[src/rtl/aes_pkg.sv]
// Shared AES key-schedule definitions: mode codes, key/round lookups,
// controller states, the forward S-box and GF(2^8) doubling.
package aes_pkg;

    localparam logic [1:0] MODE_128 = 2'b00;
    localparam logic [1:0] MODE_192 = 2'b01;
    localparam logic [1:0] MODE_256 = 2'b10;
    localparam logic [1:0] MODE_ILL = 2'b11;

    typedef enum logic [1:0] {
        ST_IDLE  = 2'd0,
        ST_LOAD  = 2'd1,
        ST_GEN   = 2'd2,
        ST_DRAIN = 2'd3
    } ks_state_e;

    localparam logic [7:0] SBOX [256] = '{
        8'h63, 8'h7c, 8'h77, 8'h7b, 8'hf2, 8'h6b, 8'h6f, 8'hc5, 8'h30, 8'h01, 8'h67, 8'h2b, 8'hfe, 8'hd7, 8'hab, 8'h76,
        8'hca, 8'h82, 8'hc9, 8'h7d, 8'hfa, 8'h59, 8'h47, 8'hf0, 8'had, 8'hd4, 8'ha2, 8'haf, 8'h9c, 8'ha4, 8'h72, 8'hc0,
        8'hb7, 8'hfd, 8'h93, 8'h26, 8'h36, 8'h3f, 8'hf7, 8'hcc, 8'h34, 8'ha5, 8'he5, 8'hf1, 8'h71, 8'hd8, 8'h31, 8'h15,
        8'h04, 8'hc7, 8'h23, 8'hc3, 8'h18, 8'h96, 8'h05, 8'h9a, 8'h07, 8'h12, 8'h80, 8'he2, 8'heb, 8'h27, 8'hb2, 8'h75,
        8'h09, 8'h83, 8'h2c, 8'h1a, 8'h1b, 8'h6e, 8'h5a, 8'ha0, 8'h52, 8'h3b, 8'hd6, 8'hb3, 8'h29, 8'he3, 8'h2f, 8'h84,
        8'h53, 8'hd1, 8'h00, 8'hed, 8'h20, 8'hfc, 8'hb1, 8'h5b, 8'h6a, 8'hcb, 8'hbe, 8'h39, 8'h4a, 8'h4c, 8'h58, 8'hcf,
        8'hd0, 8'hef, 8'haa, 8'hfb, 8'h43, 8'h4d, 8'h33, 8'h85, 8'h45, 8'hf9, 8'h02, 8'h7f, 8'h50, 8'h3c, 8'h9f, 8'ha8,
        8'h51, 8'ha3, 8'h40, 8'h8f, 8'h92, 8'h9d, 8'h38, 8'hf5, 8'hbc, 8'hb6, 8'hda, 8'h21, 8'h10, 8'hff, 8'hf3, 8'hd2,
        8'hcd, 8'h0c, 8'h13, 8'hec, 8'h5f, 8'h97, 8'h44, 8'h17, 8'hc4, 8'ha7, 8'h7e, 8'h3d, 8'h64, 8'h5d, 8'h19, 8'h73,
        8'h60, 8'h81, 8'h4f, 8'hdc, 8'h22, 8'h2a, 8'h90, 8'h88, 8'h46, 8'hee, 8'hb8, 8'h14, 8'hde, 8'h5e, 8'h0b, 8'hdb,
        8'he0, 8'h32, 8'h3a, 8'h0a, 8'h49, 8'h06, 8'h24, 8'h5c, 8'hc2, 8'hd3, 8'hac, 8'h62, 8'h91, 8'h95, 8'he4, 8'h79,
        8'he7, 8'hc8, 8'h37, 8'h6d, 8'h8d, 8'hd5, 8'h4e, 8'ha9, 8'h6c, 8'h56, 8'hf4, 8'hea, 8'h65, 8'h7a, 8'hae, 8'h08,
        8'hba, 8'h78, 8'h25, 8'h2e, 8'h1c, 8'ha6, 8'hb4, 8'hc6, 8'he8, 8'hdd, 8'h74, 8'h1f, 8'h4b, 8'hbd, 8'h8b, 8'h8a,
        8'h70, 8'h3e, 8'hb5, 8'h66, 8'h48, 8'h03, 8'hf6, 8'h0e, 8'h61, 8'h35, 8'h57, 8'hb9, 8'h86, 8'hc1, 8'h1d, 8'h9e,
        8'he1, 8'hf8, 8'h98, 8'h11, 8'h69, 8'hd9, 8'h8e, 8'h94, 8'h9b, 8'h1e, 8'h87, 8'he9, 8'hce, 8'h55, 8'h28, 8'hdf,
        8'h8c, 8'ha1, 8'h89, 8'h0d, 8'hbf, 8'he6, 8'h42, 8'h68, 8'h41, 8'h99, 8'h2d, 8'h0f, 8'hb0, 8'h54, 8'hbb, 8'h16
    };

    function automatic logic [3:0] nk_of(input logic [1:0] mode);
        case (mode)
            MODE_128: return 4'd4;
            MODE_192: return 4'd6;
            MODE_256: return 4'd8;
            default:  return 4'd0;
        endcase
    endfunction

    function automatic logic [3:0] nr_of(input logic [1:0] mode);
        case (mode)
            MODE_128: return 4'd10;
            MODE_192: return 4'd12;
            MODE_256: return 4'd14;
            default:  return 4'd0;
        endcase
    endfunction

    function automatic logic [7:0] xtime(input logic [7:0] b);
        return {b[6:0], 1'b0} ^ (b[7] ? 8'h1b : 8'h00);
    endfunction

endpackage

[src/rtl/aes_sub_word.sv]
// Combinational SubWord: forward S-box applied to each byte of a 32-bit word.
module aes_sub_word
    import aes_pkg::*;
(
    input  logic [31:0] src,
    output logic [31:0] result
);

    always_comb begin
        result = '0;
        for (int b = 0; b < 4; b++) begin
            result[8*b +: 8] = SBOX[src[8*b +: 8]];
        end
    end

endmodule

[src/rtl/aes_key_schedule.sv]
// Iterative AES-128/192/256 key expansion: one schedule word per cycle,
// four words assembled into a round key and offered on a valid/ready stream.
module aes_key_schedule
    import aes_pkg::*;
#(
    parameter int MAX_NK   = 8,
    parameter int RK_IDX_W = 4
) (
    input  logic                clk,
    input  logic                rst,
    input  logic                start,
    input  logic [1:0]          mode,
    input  logic [255:0]        key_in,
    output logic                busy,
    output logic                err,
    output logic                rk_valid,
    input  logic                rk_ready,
    output logic [127:0]        rk_data,
    output logic [RK_IDX_W-1:0] rk_idx,
    output logic                rk_last,
    output logic                done,
    output ks_state_e           state_dbg
);

    localparam int WIN_AW = $clog2(MAX_NK);

    // Round-key stream: rk_valid/rk_data/rk_idx/rk_last are registered; a key
    // transfers on a rising edge with rk_valid && rk_ready, and the payload
    // holds while rk_valid && !rk_ready.
    ks_state_e           state, state_n;
    logic [3:0]          nk_r, nr_r, km_r;
    logic [5:0]          i_r, last_i;
    logic [7:0]          rcon_r;
    logic [31:0]         key_w [8];
    logic [31:0]         win   [MAX_NK];
    logic [31:0]         slot0, slot1, slot2;
    logic [RK_IDX_W-1:0] rk_cnt;
    logic                rk_valid_r, rk_last_r, done_r, err_r;
    logic [127:0]        rk_data_r;
    logic [RK_IDX_W-1:0] rk_idx_r;

    logic                advance, mode_ok, load_job, err_n, done_n;
    logic [WIN_AW-1:0]   far_idx;
    logic [31:0]         temp, sub_src, sub_out, gen_temp, gen_word, new_word;

    assign mode_ok = (mode != MODE_ILL) && (int'(nk_of(mode)) <= MAX_NK);
    assign advance = ((state == ST_LOAD) || (state == ST_GEN)) && !(rk_valid_r && !rk_ready);
    assign far_idx = WIN_AW'(nk_r - 4'd1);

    // RotWord and the Nk==8 mid-key substitution never coincide, so one S-box row serves both.
    aes_sub_word u_sub_word (
        .src    (sub_src),
        .result (sub_out)
    );

    always_comb begin
        temp     = win[0];
        sub_src  = (km_r == 4'd0) ? {temp[23:0], temp[31:24]} : temp;
        gen_temp = temp;
        if (km_r == 4'd0) begin
            gen_temp = sub_out ^ {rcon_r, 24'h0};
        end else if (nk_r == 4'd8 && km_r == 4'd4) begin
            gen_temp = sub_out;
        end
        gen_word = win[far_idx] ^ gen_temp;
        new_word = (state == ST_LOAD) ? key_w[i_r[2:0]] : gen_word;
    end

    always_ff @(posedge clk or posedge rst) begin
        if (rst) begin
            state <= ST_IDLE;
        end else begin
            state <= state_n;
        end
    end

    always_comb begin
        state_n  = state;
        load_job = 1'b0;
        err_n    = 1'b0;
        done_n   = 1'b0;
        case (state)
            ST_IDLE: begin
                if (start) begin
                    if (mode_ok) begin
                        state_n  = ST_LOAD;
                        load_job = 1'b1;
                    end else begin
                        err_n = 1'b1;
                    end
                end
            end
            ST_LOAD: if (advance && i_r == ({2'b00, nk_r} - 6'd1)) state_n = ST_GEN;
            ST_GEN:  if (advance && i_r == last_i) state_n = ST_DRAIN;
            ST_DRAIN: begin
                if (rk_valid_r && rk_ready) begin
                    state_n = ST_IDLE;
                    done_n  = 1'b1;
                end
            end
            default: state_n = ST_IDLE;
        endcase
    end

    always_ff @(posedge clk or posedge rst) begin
        if (rst) begin
            nk_r       <= '0;
            nr_r       <= '0;
            km_r       <= '0;
            i_r        <= '0;
            last_i     <= '0;
            rcon_r     <= '0;
            slot0      <= '0;
            slot1      <= '0;
            slot2      <= '0;
            rk_cnt     <= '0;
            rk_valid_r <= 1'b0;
            rk_last_r  <= 1'b0;
            rk_data_r  <= '0;
            rk_idx_r   <= '0;
            done_r     <= 1'b0;
            err_r      <= 1'b0;
            for (int k = 0; k < 8; k++) key_w[k] <= '0;
            for (int k = 0; k < MAX_NK; k++) win[k] <= '0;
        end else begin
            err_r  <= err_n;
            done_r <= done_n;
            if (load_job) begin
                nk_r   <= nk_of(mode);
                nr_r   <= nr_of(mode);
                last_i <= {nr_of(mode), 2'b11};
                i_r    <= '0;
                km_r   <= '0;
                rcon_r <= 8'h01;
                rk_cnt <= '0;
                for (int k = 0; k < 8; k++) key_w[k] <= key_in[255-32*k -: 32];
                for (int k = 0; k < MAX_NK; k++) win[k] <= '0;
            end else if (advance) begin
                i_r  <= i_r + 6'd1;
                km_r <= (km_r == nk_r - 4'd1) ? 4'd0 : km_r + 4'd1;
                if (state == ST_GEN && km_r == 4'd0) rcon_r <= xtime(rcon_r);
                win[0] <= new_word;
                for (int k = 1; k < MAX_NK; k++) win[k] <= win[k-1];
                case (i_r[1:0])
                    2'd0:    slot0 <= new_word;
                    2'd1:    slot1 <= new_word;
                    2'd2:    slot2 <= new_word;
                    default: rk_cnt <= rk_cnt + 1'b1;
                endcase
            end
            // A completing key may replace one being handshaken in the same cycle.
            if (advance && i_r[1:0] == 2'd3) begin
                rk_valid_r <= 1'b1;
                rk_data_r  <= {slot0, slot1, slot2, new_word};
                rk_idx_r   <= rk_cnt;
                rk_last_r  <= (rk_cnt == RK_IDX_W'(nr_r));
            end else if (rk_valid_r && rk_ready) begin
                rk_valid_r <= 1'b0;
                rk_last_r  <= 1'b0;
            end
        end
    end

    assign busy      = (state != ST_IDLE);
    assign err       = err_r;
    assign done      = done_r;
    assign rk_valid  = rk_valid_r;
    assign rk_data   = rk_data_r;
    assign rk_idx    = rk_idx_r;
    assign rk_last   = rk_last_r;
    assign state_dbg = state;

endmodule
[config.mk]
export PLATFORM = ihp-sg13g2
export DESIGN_NAME = aes_key_schedule
export DESIGN_NICKNAME = d
export VERILOG_FILES = /design/src/rtl/aes_pkg.sv /design/src/rtl/aes_sub_word.sv /design/src/rtl/aes_key_schedule.sv
export SDC_FILE = /design/constraint.sdc
export NUM_CORES = 2
export LEC_CHECK = 0
export ABC_AREA = 0
export BUFFER_PORTS_ARGS = -buffer_cell sg13g2_buf_2
export CORE_UTILIZATION = 39
export DETAILED_ROUTE_END_ITERATION = 8
export PLACE_DENSITY = 0.59
export REMOVE_ABC_BUFFERS = 1
export SLEW_MARGIN = 20
export SYNTH_ARGS = -nofsm -noshare
export SYNTH_HDL_FRONTEND = slang
export SYNTH_SLANG_ARGS = --single-unit
export TNS_END_PERCENT = 100
[constraint.sdc]
create_clock -name clk -period 24.8 [get_ports clk]
set_input_delay 1.24 -clock clk [delete_from_list [all_inputs] [get_ports clk]]
set_output_delay 1.24 -clock clk [all_outputs]
set_load 0.02 [all_outputs]
[ihp-sg13g2_excerpts/config.mk]
# From ihp-sg13g2/config.mk (excerpt)
# A value set with ?= is a default, which the design's own settings replace.
export DONT_USE_CELLS += \
sg13g2_lgcp_1 \
sg13g2_sighold \
sg13g2_slgcp_1 \
sg13g2_dfrbp_2
export CORE_MARGIN ?= 17.5
export PLACE_DENSITY ?= 0.65
export MIN_ROUTING_LAYER    ?= Metal2
export MAX_ROUTING_LAYER    ?= Metal5
[ihp-sg13g2_excerpts/tech.lef]
# From ihp-sg13g2/lef/sg13g2_tech.lef (excerpt)
LAYER Metal1
  TYPE ROUTING ;
  DIRECTION HORIZONTAL ;
  PITCH 0.42 ;
  WIDTH 0.16 ;
END Metal1
LAYER Metal2
  TYPE ROUTING ;
  DIRECTION VERTICAL ;
  PITCH 0.48 ;
  WIDTH 0.20 ;
END Metal2
LAYER Metal3
  TYPE ROUTING ;
  DIRECTION HORIZONTAL ;
  PITCH 0.42 ;
  WIDTH 0.20 ;
END Metal3
LAYER Metal4
  TYPE ROUTING ;
  DIRECTION VERTICAL ;
  PITCH 0.48 ;
  WIDTH 0.20 ;
END Metal4
LAYER Metal5
  TYPE ROUTING ;
  DIRECTION HORIZONTAL ;
  PITCH 0.42 ;
  WIDTH 0.20 ;
END Metal5
# From ihp-sg13g2/lef/sg13g2_stdcell.lef (excerpt)
SITE CoreSite
  CLASS CORE ;
  SIZE 0.48 BY 3.78 ;
END CoreSite
[ihp-sg13g2_excerpts/setRC.tcl]
# From ihp-sg13g2/setRC.tcl (excerpt)
# Resistance in kohm and capacitance in pF, per um of wire. Final timing uses extracted values instead.
set_layer_rc -layer Metal2 -resistance 2.53519E-03 -capacitance 1.69121E-04
set_layer_rc -layer Metal3 -resistance 1.54329E-03 -capacitance 1.82832E-04
set_layer_rc -layer Metal4 -resistance 6.31424E-04 -capacitance 1.66454E-04
set_layer_rc -layer Metal5 -resistance 6.84051E-04 -capacitance 8.57431E-05
set_wire_rc -signal -resistance 2.07259E-03 -capacitance 1.73072E-04
set_wire_rc -clock -resistance 2.48603E-03 -capacitance 1.44812E-04
[ihp-sg13g2_excerpts/cells.lib]
/* Parts of the Liberty data used for synthesis and timing (excerpt, values as in the source). It
   holds, for a selection of cell families, the type with the most total area after synthesis. Some
   cells of the worst setup path after synthesis are included. Delay tables are given for some arcs
   of that path. Everything else is left out. */
/* ihp-sg13g2/lib/sg13g2_stdcell_typ_1p20V_25C.lib */
library (sg13g2_stdcell_typ_1p20V_25C) {
  delay_model : table_lookup;
  capacitive_load_unit (1,pf);
  leakage_power_unit : "1pW";
  time_unit : "1ns";
  voltage_unit : "1V";
  nom_temperature : 25;
  nom_voltage : 1.2;
  operating_conditions (sg13g2_stdcell_typ_1p20V_25C) {
    process : 1;
    temperature : 25;
    voltage : 1.2;
  }
  lu_table_template (TIMING_DELAY_7x7ds1) {
    variable_1 : input_net_transition;
    variable_2 : total_output_net_capacitance;
  }
  cell (sg13g2_a22oi_1) {
    area : 10.8486;
    cell_leakage_power : 138.865;
    pin (Y) {
      direction : "output";
      function : "!((A1*A2)+(B1*B2))";
      max_capacitance : 0.3;
    }
    pin (A1) {
      direction : "input";
      capacitance : 0.00310361;
    }
    pin (A2) {
      direction : "input";
      capacitance : 0.00309569;
    }
    pin (B1) {
      direction : "input";
      capacitance : 0.00303787;
    }
    pin (B2) {
      direction : "input";
      capacitance : 0.00301539;
    }
  }
  cell (sg13g2_dfrbpq_1) {
    area : 48.9888;
    cell_leakage_power : 510.516;
    pin (Q) {
      direction : "output";
      function : "IQ";
      max_capacitance : 0.3;
    }
    pin (CLK) {
      direction : "input";
      capacitance : 0.00276968;
    }
    pin (D) {
      direction : "input";
      capacitance : 0.00141962;
    }
    pin (RESET_B) {
      direction : "input";
      capacitance : 0.00508666;
    }
    ff (IQ,IQN) {
      clear : "RESET_B'";
      clocked_on : "CLK";
      next_state : "D";
    }
  }
  cell (sg13g2_mux2_1) {
    area : 18.144;
    cell_leakage_power : 246.339;
    pin (X) {
      direction : "output";
      function : "(!S*A0)+(S*A1)";
      max_capacitance : 0.3;
    }
    pin (A0) {
      direction : "input";
      capacitance : 0.00278055;
    }
    pin (A1) {
      direction : "input";
      capacitance : 0.00288461;
    }
    pin (S) {
      direction : "input";
      capacitance : 0.00505031;
    }
  }
  cell (sg13g2_nand2_1) {
    area : 7.2576;
    cell_leakage_power : 81.2456;
    pin (Y) {
      direction : "output";
      function : "!(A*B)";
      max_capacitance : 0.3;
    }
    pin (A) {
      direction : "input";
      capacitance : 0.00288593;
    }
    pin (B) {
      direction : "input";
      capacitance : 0.00297812;
    }
  }
  cell (sg13g2_nand2b_1) {
    area : 9.072;
    pin (Y) {
      direction : "output";
      function : "!(!A_N*B)";
      max_capacitance : 0.3;
      timing () {
        related_pin : "A_N";
        timing_sense : positive_unate;
        timing_type : combinational;
        cell_rise (TIMING_DELAY_7x7ds1) {
          index_1 ("0.0186, 0.0966, 0.174, 0.3294, 0.6408, 1.263, 2.5074");
          index_2 ("0.001, 0.0234, 0.039, 0.0648, 0.108, 0.18, 0.3");
          values ( \
            "0.0520899, 0.117563, 0.161084, 0.23316, 0.35317, 0.5536, 0.887144", \
            "0.0854411, 0.151485, 0.195193, 0.267197, 0.387421, 0.587662, 0.921631", \
            "0.106475, 0.173123, 0.216762, 0.288729, 0.409, 0.609352, 0.943071", \
            "0.136113, 0.205001, 0.248552, 0.320037, 0.440378, 0.640785, 0.97438", \
            "0.176159, 0.251246, 0.294552, 0.365985, 0.48575, 0.68581, 1.01954", \
            "0.230913, 0.318409, 0.361631, 0.432675, 0.552261, 0.75204, 1.08467", \
            "0.301708, 0.409804, 0.456663, 0.529058, 0.649462, 0.848381, 1.18183" \
          );
        }
      }
    }
    pin (A_N) {
      direction : "input";
      capacitance : 0.00224218;
    }
    pin (B) {
      direction : "input";
      capacitance : 0.00302537;
    }
  }
  cell (sg13g2_nor2b_1) {
    area : 9.072;
    pin (Y) {
      direction : "output";
      function : "!(A+!B_N)";
      max_capacitance : 0.3;
      timing () {
        related_pin : "B_N";
        timing_sense : positive_unate;
        timing_type : combinational;
        cell_fall (TIMING_DELAY_7x7ds1) {
          index_1 ("0.0186, 0.0966, 0.174, 0.3294, 0.6408, 1.263, 2.5074");
          index_2 ("0.001, 0.0234, 0.039, 0.0648, 0.108, 0.18, 0.3");
          values ( \
            "0.0589287, 0.112919, 0.147915, 0.205441, 0.3015, 0.46138, 0.72774", \
            "0.0923238, 0.147495, 0.182569, 0.240117, 0.336242, 0.49602, 0.762228", \
            "0.113054, 0.169206, 0.204346, 0.261917, 0.358008, 0.517771, 0.78403", \
            "0.141796, 0.200574, 0.23575, 0.293502, 0.38953, 0.549345, 0.81555", \
            "0.180153, 0.243676, 0.279303, 0.336598, 0.432651, 0.592597, 0.858562", \
            "0.227179, 0.300972, 0.337455, 0.394904, 0.490573, 0.650177, 0.915576", \
            "0.280666, 0.371576, 0.412031, 0.471462, 0.567971, 0.728887, 0.994759" \
          );
        }
      }
    }
    pin (A) {
      direction : "input";
      capacitance : 0.00292348;
    }
    pin (B_N) {
      direction : "input";
      capacitance : 0.00226593;
    }
  }
  cell (sg13g2_o21ai_1) {
    area : 9.072;
    cell_leakage_power : 126.64;
    pin (Y) {
      direction : "output";
      function : "!((A1+A2)*B1)";
      max_capacitance : 0.3;
    }
    pin (A1) {
      direction : "input";
      capacitance : 0.00337155;
    }
    pin (A2) {
      direction : "input";
      capacitance : 0.0033406;
    }
    pin (B1) {
      direction : "input";
      capacitance : 0.00320963;
    }
  }
}
; Word-level counts from Yosys, hierarchy flattened
; Memories as Yosys holds them, arrays and structs flattened.
; Index checks and enable logic that the tools add are counted.
; W data, S select, Z words.
[word_totals]
input_bits = 262
out_inout_bits = 139
ff_bits = 782
ramBits = 0
rom_bits = 8192
memories = 4
latch_bits = 0
[op_classes]
n_shift = 0
n_eq_ne = 21
mux = 51
n_addsub = 5
n_mul = 0
reduce_logical = 27
bitwise = 10
n_div = 0
magnitude_cmp = 7
[memory_table]
columns = name, words, word_bits, rd, rd_ports_with_merged_regs, wr, line_no
row1 = (name not given), 256, 8, 1, 0, 0, aes_sub_word.sv:12  ; result[8*b +: 8] = SBOX[src[8*b +: 8]];
row2 = (name not given), 256, 8, 1, 0, 0, aes_sub_word.sv:12
row3 = (name not given), 256, 8, 1, 0, 0, aes_sub_word.sv:12
row4 = (name not given), 256, 8, 1, 0, 0, aes_sub_word.sv:12
[ops]
columns = operator, n
row1 = $mux W256, 2
row2 = $mux W32, 8
row3 = $bmux W32 S3, 2
row4 = $mux W8, 11
row5 = $xor A32 B32 Y32, 2
row6 = $ge A9 B9 Y1 const B, 4
row7 = $not A8 Y9, 4
row8 = $mux W4, 6
row9 = $pmux W4 S3, 2
row10 = $eq A6 B6 Y1, 2
row11 = $mux W6, 2
row12 = $mux W1, 11
row13 = $eq A2 B2 Y1 const B, 5
row14 = $mux W2, 5
row15 = $ne A2 B2 Y1 const B, 5
row16 = $logic_and A1 B1 Y1, 9
row17 = $reduce_and A3 Y1, 3
row18 = $add A4 B1 Y4 const B, 2
row19 = $eq A4 B4 Y1, 2
row20 = $ge A4 B4 Y1 const B, 2
row21 = $not A3 Y4, 2
row22 = $pmux W2 S4, 1
row23 = $reduce_bool A2 Y1, 4
row24 = $xor A8 B5 Y8, 1
row25 = other kinds (17), 24

; Logic depth before layout (Yosys ltp)
[depth]
depth_word = 12
ltp_mapped = 18

; Hierarchy
; From an unflattened synthesis, not the netlist that was laid out.
[hier_totals]
hier_cells = 5468
hier_area_um2 = 90730.4
[modules_own_cells]
columns = module, cells_per_inst, seq_area_each_um2, area_each_um2, n_inst
row1 = aes_key_schedule, 2876, 37966.3, 63258.0, 1
row2 = aes_sub_word, 2592, 0.0, 27472.4, 1

; Worst setup path before layout
; OpenSTA, ideal clock, no wires.
[synth_path]
path_type = input-to-reg
startpoint = in start
endpoint = reg key_w[100] (netlist bit)
t_required_ps = 24678
path_stages = 9
setup_time_ps = 122
arrival_ps = 2261
setup_slack_ps = 22418
path_cell_list = nor2b_1 -> nand2b_1 -> buf_1 -> nand2b_1 -> buf_1 -> buf_1 -> buf_1 -> buf_1 -> mux2_1
[synth_via]
elab_chain_len = 2
[synth_rtl]
columns = item, line_no
row1 = from (decl), aes_key_schedule.sv:11  ; input logic start,
row2 = $mux W1, aes_key_schedule.sv:84  ; if (start) begin
row3 = $mux W1, aes_key_schedule.sv:82  ; case (state)
row4 = to (decl), aes_key_schedule.sv:34  ; logic [31:0] key_w [8];
; Every way passes these cells.
; A chain may end at the register's enable or synchronous reset.

; Worst setup path after layout
[layout_path]
startpoint = reg km_r[3]
endpoint = reg rk_data_r[0] (netlist: rk_data[0])
[layout_via]
elab_chain_len = 10
word_cells_on_any_way = 13
classes_between = eq/ne (1) / mux (6) / bitwise (3) / reduce/logical (2) / memory (1)
[layout_rtl]
columns = item, line_no
row1 = from (decl), aes_key_schedule.sv:31  ; logic [3:0] nk_r, nr_r, km_r;
row2 = from (signal assigned), aes_key_schedule.sv:140  ; km_r <= (km_r == nk_r - 4'd1) ? 4'd0 : km_r + 4'd1;
row3 = $logic_not A4 Y1, "aes_key_schedule.sv:58, aes_key_schedule.sv:60"
row4 = $mux W32, aes_key_schedule.sv:58  ; sub_src = (km_r == 4'd0) ? {temp[23:0], temp[31:24]} : temp;
row5 = $not A8 Y9 (not written as such), aes_sub_word.sv:12
row6 = $mem_v2 Z256 W8, n/a
row7 = $mux W8 (not written as such) (2 in a row), aes_sub_word.sv:12
row8 = $mux W32 or $xor A32 B32 Y32 (tied branches), "aes_key_schedule.sv:62, aes_key_schedule.sv:61"
row9 = $mux W32 (*), aes_key_schedule.sv:60  ; if (km_r == 4'd0) begin
row10 = $xor A32 B32 Y32 (*), aes_key_schedule.sv:65  ; gen_word = win[far_idx] ^ gen_temp;
row11 = $mux W32 (*), aes_key_schedule.sv:66  ; new_word = (state == ST_LOAD) ? key_w[i_r[2:0]] : gen_word;
row12 = to (signal assigned), aes_key_schedule.sv:154  ; rk_data_r <= {slot0, slot1, slot2, new_word};
row13 = to (decl), aes_key_schedule.sv:39  ; logic [127:0] rk_data_r;
; Mark *: on every way between the ends. The rest lies on a longest branch, timed or not. The select of a mux whose other input is x is not followed.

; Use of the excerpt's cells after synthesis
[synth_cells_by_type]
columns = cell, n, area_um2
row1 = dfrbpq_1, 775, 37966.3
row2 = mux2_1, 648, 11757.3
row3 = o21ai_1, 576, 5225.5
row4 = a22oi_1, 387, 4198.4
row5 = nand2_1, 478, 3469.1
row6 = nand2b_1, 139, 1261.0
row7 = nor2b_1, 114, 1034.2
row8 = types not in the excerpt (31), 3552, 38149.6
row9 = all cells, 6669, 103061.4

; Cell delays on the worst setup path before layout
; OpenSTA, ideal clock, no wires.
[synth_path_start]
path_type = input-to-reg
input_arrival_ns = 1.2400
[synth_path_arcs]
columns = cell, arc, edge_in_out, in_slew_ns, load_cap_pF, arc_delay_ns, t_out_ns
row1 = nor2b_1, B_N to Y, fall to fall, 0.0000, 0.0060, 0.0628, 1.3028
row2 = nand2b_1, B to Y, fall to rise, 0.0392, 0.0023, 0.0370, 1.3399
row3 = buf_1, A to X, rise to rise, 0.0281, 0.0213, 0.1133, 1.4532
row4 = nand2b_1, A_N to Y, rise to rise, 0.0954, 0.0023, 0.0887, 1.5419
row5 = buf_1, A to X, rise to rise, 0.0368, 0.0046, 0.0680, 1.6099
row6 = buf_1, A to X, rise to rise, 0.0297, 0.0191, 0.1077, 1.7176
row7 = buf_1, A to X, rise to rise, 0.0869, 0.0160, 0.1233, 1.8409
row8 = buf_1, A to X, rise to rise, 0.0757, 0.0510, 0.2171, 2.0580
row9 = mux2_1, S to X, rise to fall, 0.2150, 0.0014, 0.2026, 2.2605
[synth_capture]
arrival_ns = 2.2605
t_required_ns = 24.6783
setup_slack_ns = 22.4178

==> results.env <==
OUTCOME='finished, violations left'
VIOLATIONS='max-fanout violations'
DESIGN.DIE.AREA_SQ_UM=301500
CTS_MAX_PATH_BUFFERS=3
POST_CTS_SETUP_BUFFERS=0
NETLIST.TOP_CELL.BY_AREA='sg13g2_dfrbpq_1'
VIASPERCELL=7.965
TIMING.FINAL.WS_SETUP_NS=20.40
CP_MAX_FO=8
FINALCOREUTILIZATION_PCT=41.72
METAL4_LENGTH_UM=37930
CLKLATENCYLATEPIN_NS=0.40
GRT_USE_TOTAL_PCT=13.40
DRT-TOTAL-WL_UM=326600
TIMING.FINAL.HOLD_VIOLATIONS=0
LAYOUT.NETS=7483
HTREE_LEVELS=4
MAXIMUM_NUMBER_OF_PINS_ON_ONE_NET_BEFORE_GLOBAL_ROUTE_REPAIR=17
ANTENNA_VIOLATING_NETS_POST_ROUTE=0
FINALSETUPTNS_NS=0
CRITICAL_PATH.STARTPOINT_TYPE='flip-flop'
SLEW_HEADROOM_PCT=48.13
YS_WARN_COUNT=1
FINAL.PERIOD_UTILIZATION_PCT=17.72
REPORT.FINAL.SLEW_VIOL_COUNT=0
WORST-ENDPOINT-ARRIVAL_NS=4.63
ANTENNA_FOUND_INITIAL=0
NUMBER_OF_CELLS_PRODUCED_BY_SYNTHESIS=6669
ACHIEVABLE-FREQUENCY_MHz=227.5
SETUP_CP_TYPE='flip-flop to flip-flop'
CTS_INSERTED_BUFFERS=114
POST_ROUTE_MINIMUM_PERIOD_NS=4.395
SYNTH.TOP_CELLS.BY_COUNT='sg13g2_dfrbpq_1, sg13g2_mux2_1, sg13g2_o21ai_1, sg13g2_nand2_1, sg13g2_buf_1'
DRT_FIRST_PASS_ITERS=8
ROUTE.LAYER.METAL2.WL_UM=129100
ROUTE.DETAILED.WL_PER_INST_UM=45.15
TRITONCTS_NUM_SINKS=775
WL_METAL3_UM=147900
HOLD_BUFFERS=0
YOSYS-TOP-CELLS-AREA='sg13g2_dfrbpq_1, sg13g2_mux2_1, sg13g2_o21ai_1, sg13g2_a22oi_1, sg13g2_mux4_1'
FINALSETUPVIOLCOUNT=0
FIRST_ITER_VIOLATIONS=6949
DRV.MAX_CAP_VIOLATION_COUNT=0
GLOBALROUTE.TOTALOVERFLOW=0
CLOCK_TREE.ROOT_CELL='sg13g2_buf_16'
NUMBER_OF_GATES_GIVEN_A_NEW_DRIVE_STRENGTH_AFTER_CTS=0
NUM_ANTENNA_CELLS=0
TIGHTESTPINTRANSITION_NS=1.300
FIRST_GLOBAL_VIAS=56809
POST-SYNTH-TOP-AREA-FRACTION_PCT=36.84
SYNTH-SEQ-AREA-SHARE_PCT=36.84
DR_TOP_LAYER='Metal5'
PRE_CTS_SLACK_NS=20.35
LAYOUT-AREA-OVERHEAD-VS-SYNTH_PCT=6.075
TRITONCTS='done'
TAPS=0
RSZ_0062_RAISED_AFTER_GLOBAL_ROUTING='no'
SYNTH.CELL_AREA_SQ_UM=103100
ROWS=135
GRT_FIRST_PASS_WIRELENGTH_UM=463000
ROUTED-VIA-COUNT=57630
HP-CLASS='flip-flop to flip-flop'
SYNTH-MAIN-FF-CELL='sg13g2_dfrbpq_1'
SYNTH_MOST_COMMON_CELL='sg13g2_dfrbpq_1'
SKEW_NS=0.04548
DETAILEDPLACEMENTHPWL_UM=261100
SYNTH_CELL_TYPES=38
FANOUT_VIOLATIONS=1
CLK_PIN_SLEW_WORST_PATHS_NS=0.03
LAYOUT-DRIVE-GT1-SHARE_PCT=7.630
FLOORPLAN.INITIALDENSITY_PCT=39.33
REQUIRED_NS=25.03
DIE-WIDTH_UM=549.1
HOLD_DEPTH=2
REMAINING_DRC_ERRORS=0
CP_CAPTURE_TYPE='flip-flop'
DIE_HEIGHT_UM=549.1
AVGSYNTHCELLAREA_SQ_UM=15.46
CORE_REGION_AREA_SQ_UM=262100
IOS=401
R2R.WORST_PATH.CELLS=19
PLACE.PORT_BUFFERS=400
SYNTH_SEQ_CELLS=775
PLACE.GP.CONGESTION=0.7231
-- routing by layer --
layer	vias to the layer above	global-route usage, %
Metal2	26834	27.98
Metal1	25548	-
Metal4	787	2.525
Metal5	-	1.190
Metal3	4461	22.42
-- worst paths after layout --
check,startpoint,to,slack (ns)
max,km_r[3],rk_data[0],20.40
min,slot0[5],slot0[5],0.28
max reg2reg,km_r[3],rk_data[0],20.40
min reg2reg,slot0[5],slot0[5],0.28
max in group asynchronous,rst,rk_data[1],21.53
min in group asynchronous,rst,key_w[20],1.20
-- worst max-delay path, cell delays in order, from the launching register on --
cell,delay (ns)
sg13g2_dfrbpq_1,0.26
sg13g2_or4_1,0.25
sg13g2_buf_1,0.22
sg13g2_buf_1,0.23
sg13g2_buf_1,0.24
sg13g2_buf_1,0.19
sg13g2_buf_1,0.17
sg13g2_buf_1,0.19
sg13g2_buf_1,0.24
sg13g2_buf_1,0.24
sg13g2_mux2_1,0.16
sg13g2_buf_1,0.20
sg13g2_nand3_1,0.13
sg13g2_a21oi_1,0.11
sg13g2_nor4_1,0.07
sg13g2_or4_1,0.24
sg13g2_a221oi_1,0.47
sg13g2_xor2_1,0.32
sg13g2_a21oi_2,0.21
sg13g2_a21oi_1,0.11
-- cell type report --
| class | count | area [sq um] |
|---|---|---|
| clock buffers | 129 | 5851 |
| fillers | 16107 | 152800 |
| clock inverters | 1 | 5.443 |
| multi-input cells | 4652 | 53120 |
| repair buffers | 1396 | 10860 |
| flip-flops and latches | 775 | 37970 |
| inverters | 282 | 1539 |
-- metrics by stage --
step	std cells	hold WS, ns	cell area (sq um)
after floorplan	5709	0.2623	92620
after global placement	7105	0.2700	103500
after detailed placement	7105	0.2778	103500
final	7235	0.2812	109300
after CTS	7235	0.2401	109300
after global routing	7235	0.2432	109300
-- layout by cell type (no fill, tap or decap), drive strengths merged --
| cell type | n |
|---|---|
| buf | 1525 |
| dfrbpq | 775 |
| mux2 | 648 |
| o21ai | 576 |
| nand2 | 481 |
| a21oi | 391 |
| a22oi | 387 |
| nor2 | 375 |
| nand3 | 321 |
| inv | 283 |
| nor3 | 278 |
| a221oi | 212 |
| nand2b | 139 |
| nor2b | 114 |
| mux4 | 102 |
| and2 | 88 |
| nand4 | 88 |
| nor4 | 78 |
| a21o | 73 |
| or2 | 61 |
| nand3b | 58 |
| xnor2 | 42 |
| or3 | 33 |
| and3 | 31 |
| or4 | 27 |
| and4 | 25 |
| xor2 | 24 |
-- flip-flops by register name, indices dropped and copies added (netlist names), 3 cells and up --
signal   cells
nk_r         3
i_r          6
km_r         4
slot2       32
rk_cnt       4
rcon_r       8
rk_idx       4
slot1       32
win        224
last_i       3
rk_data    128
slot0       32
temp        32
key_w      256
-- logic make-up after synthesis --
family                    share of synthesized area [%]
and+or+nand+nor                                   18.93
AOI/OAI and AO/OA                                 16.49
buffers and inverters                             11.64
DFF                                               36.84
muxes                                             15.18
xor gates and xnor gates                         0.9295
Power is not shown: default switching activity piles up to over one toggle a cycle in this logic, so the estimate is an artifact.
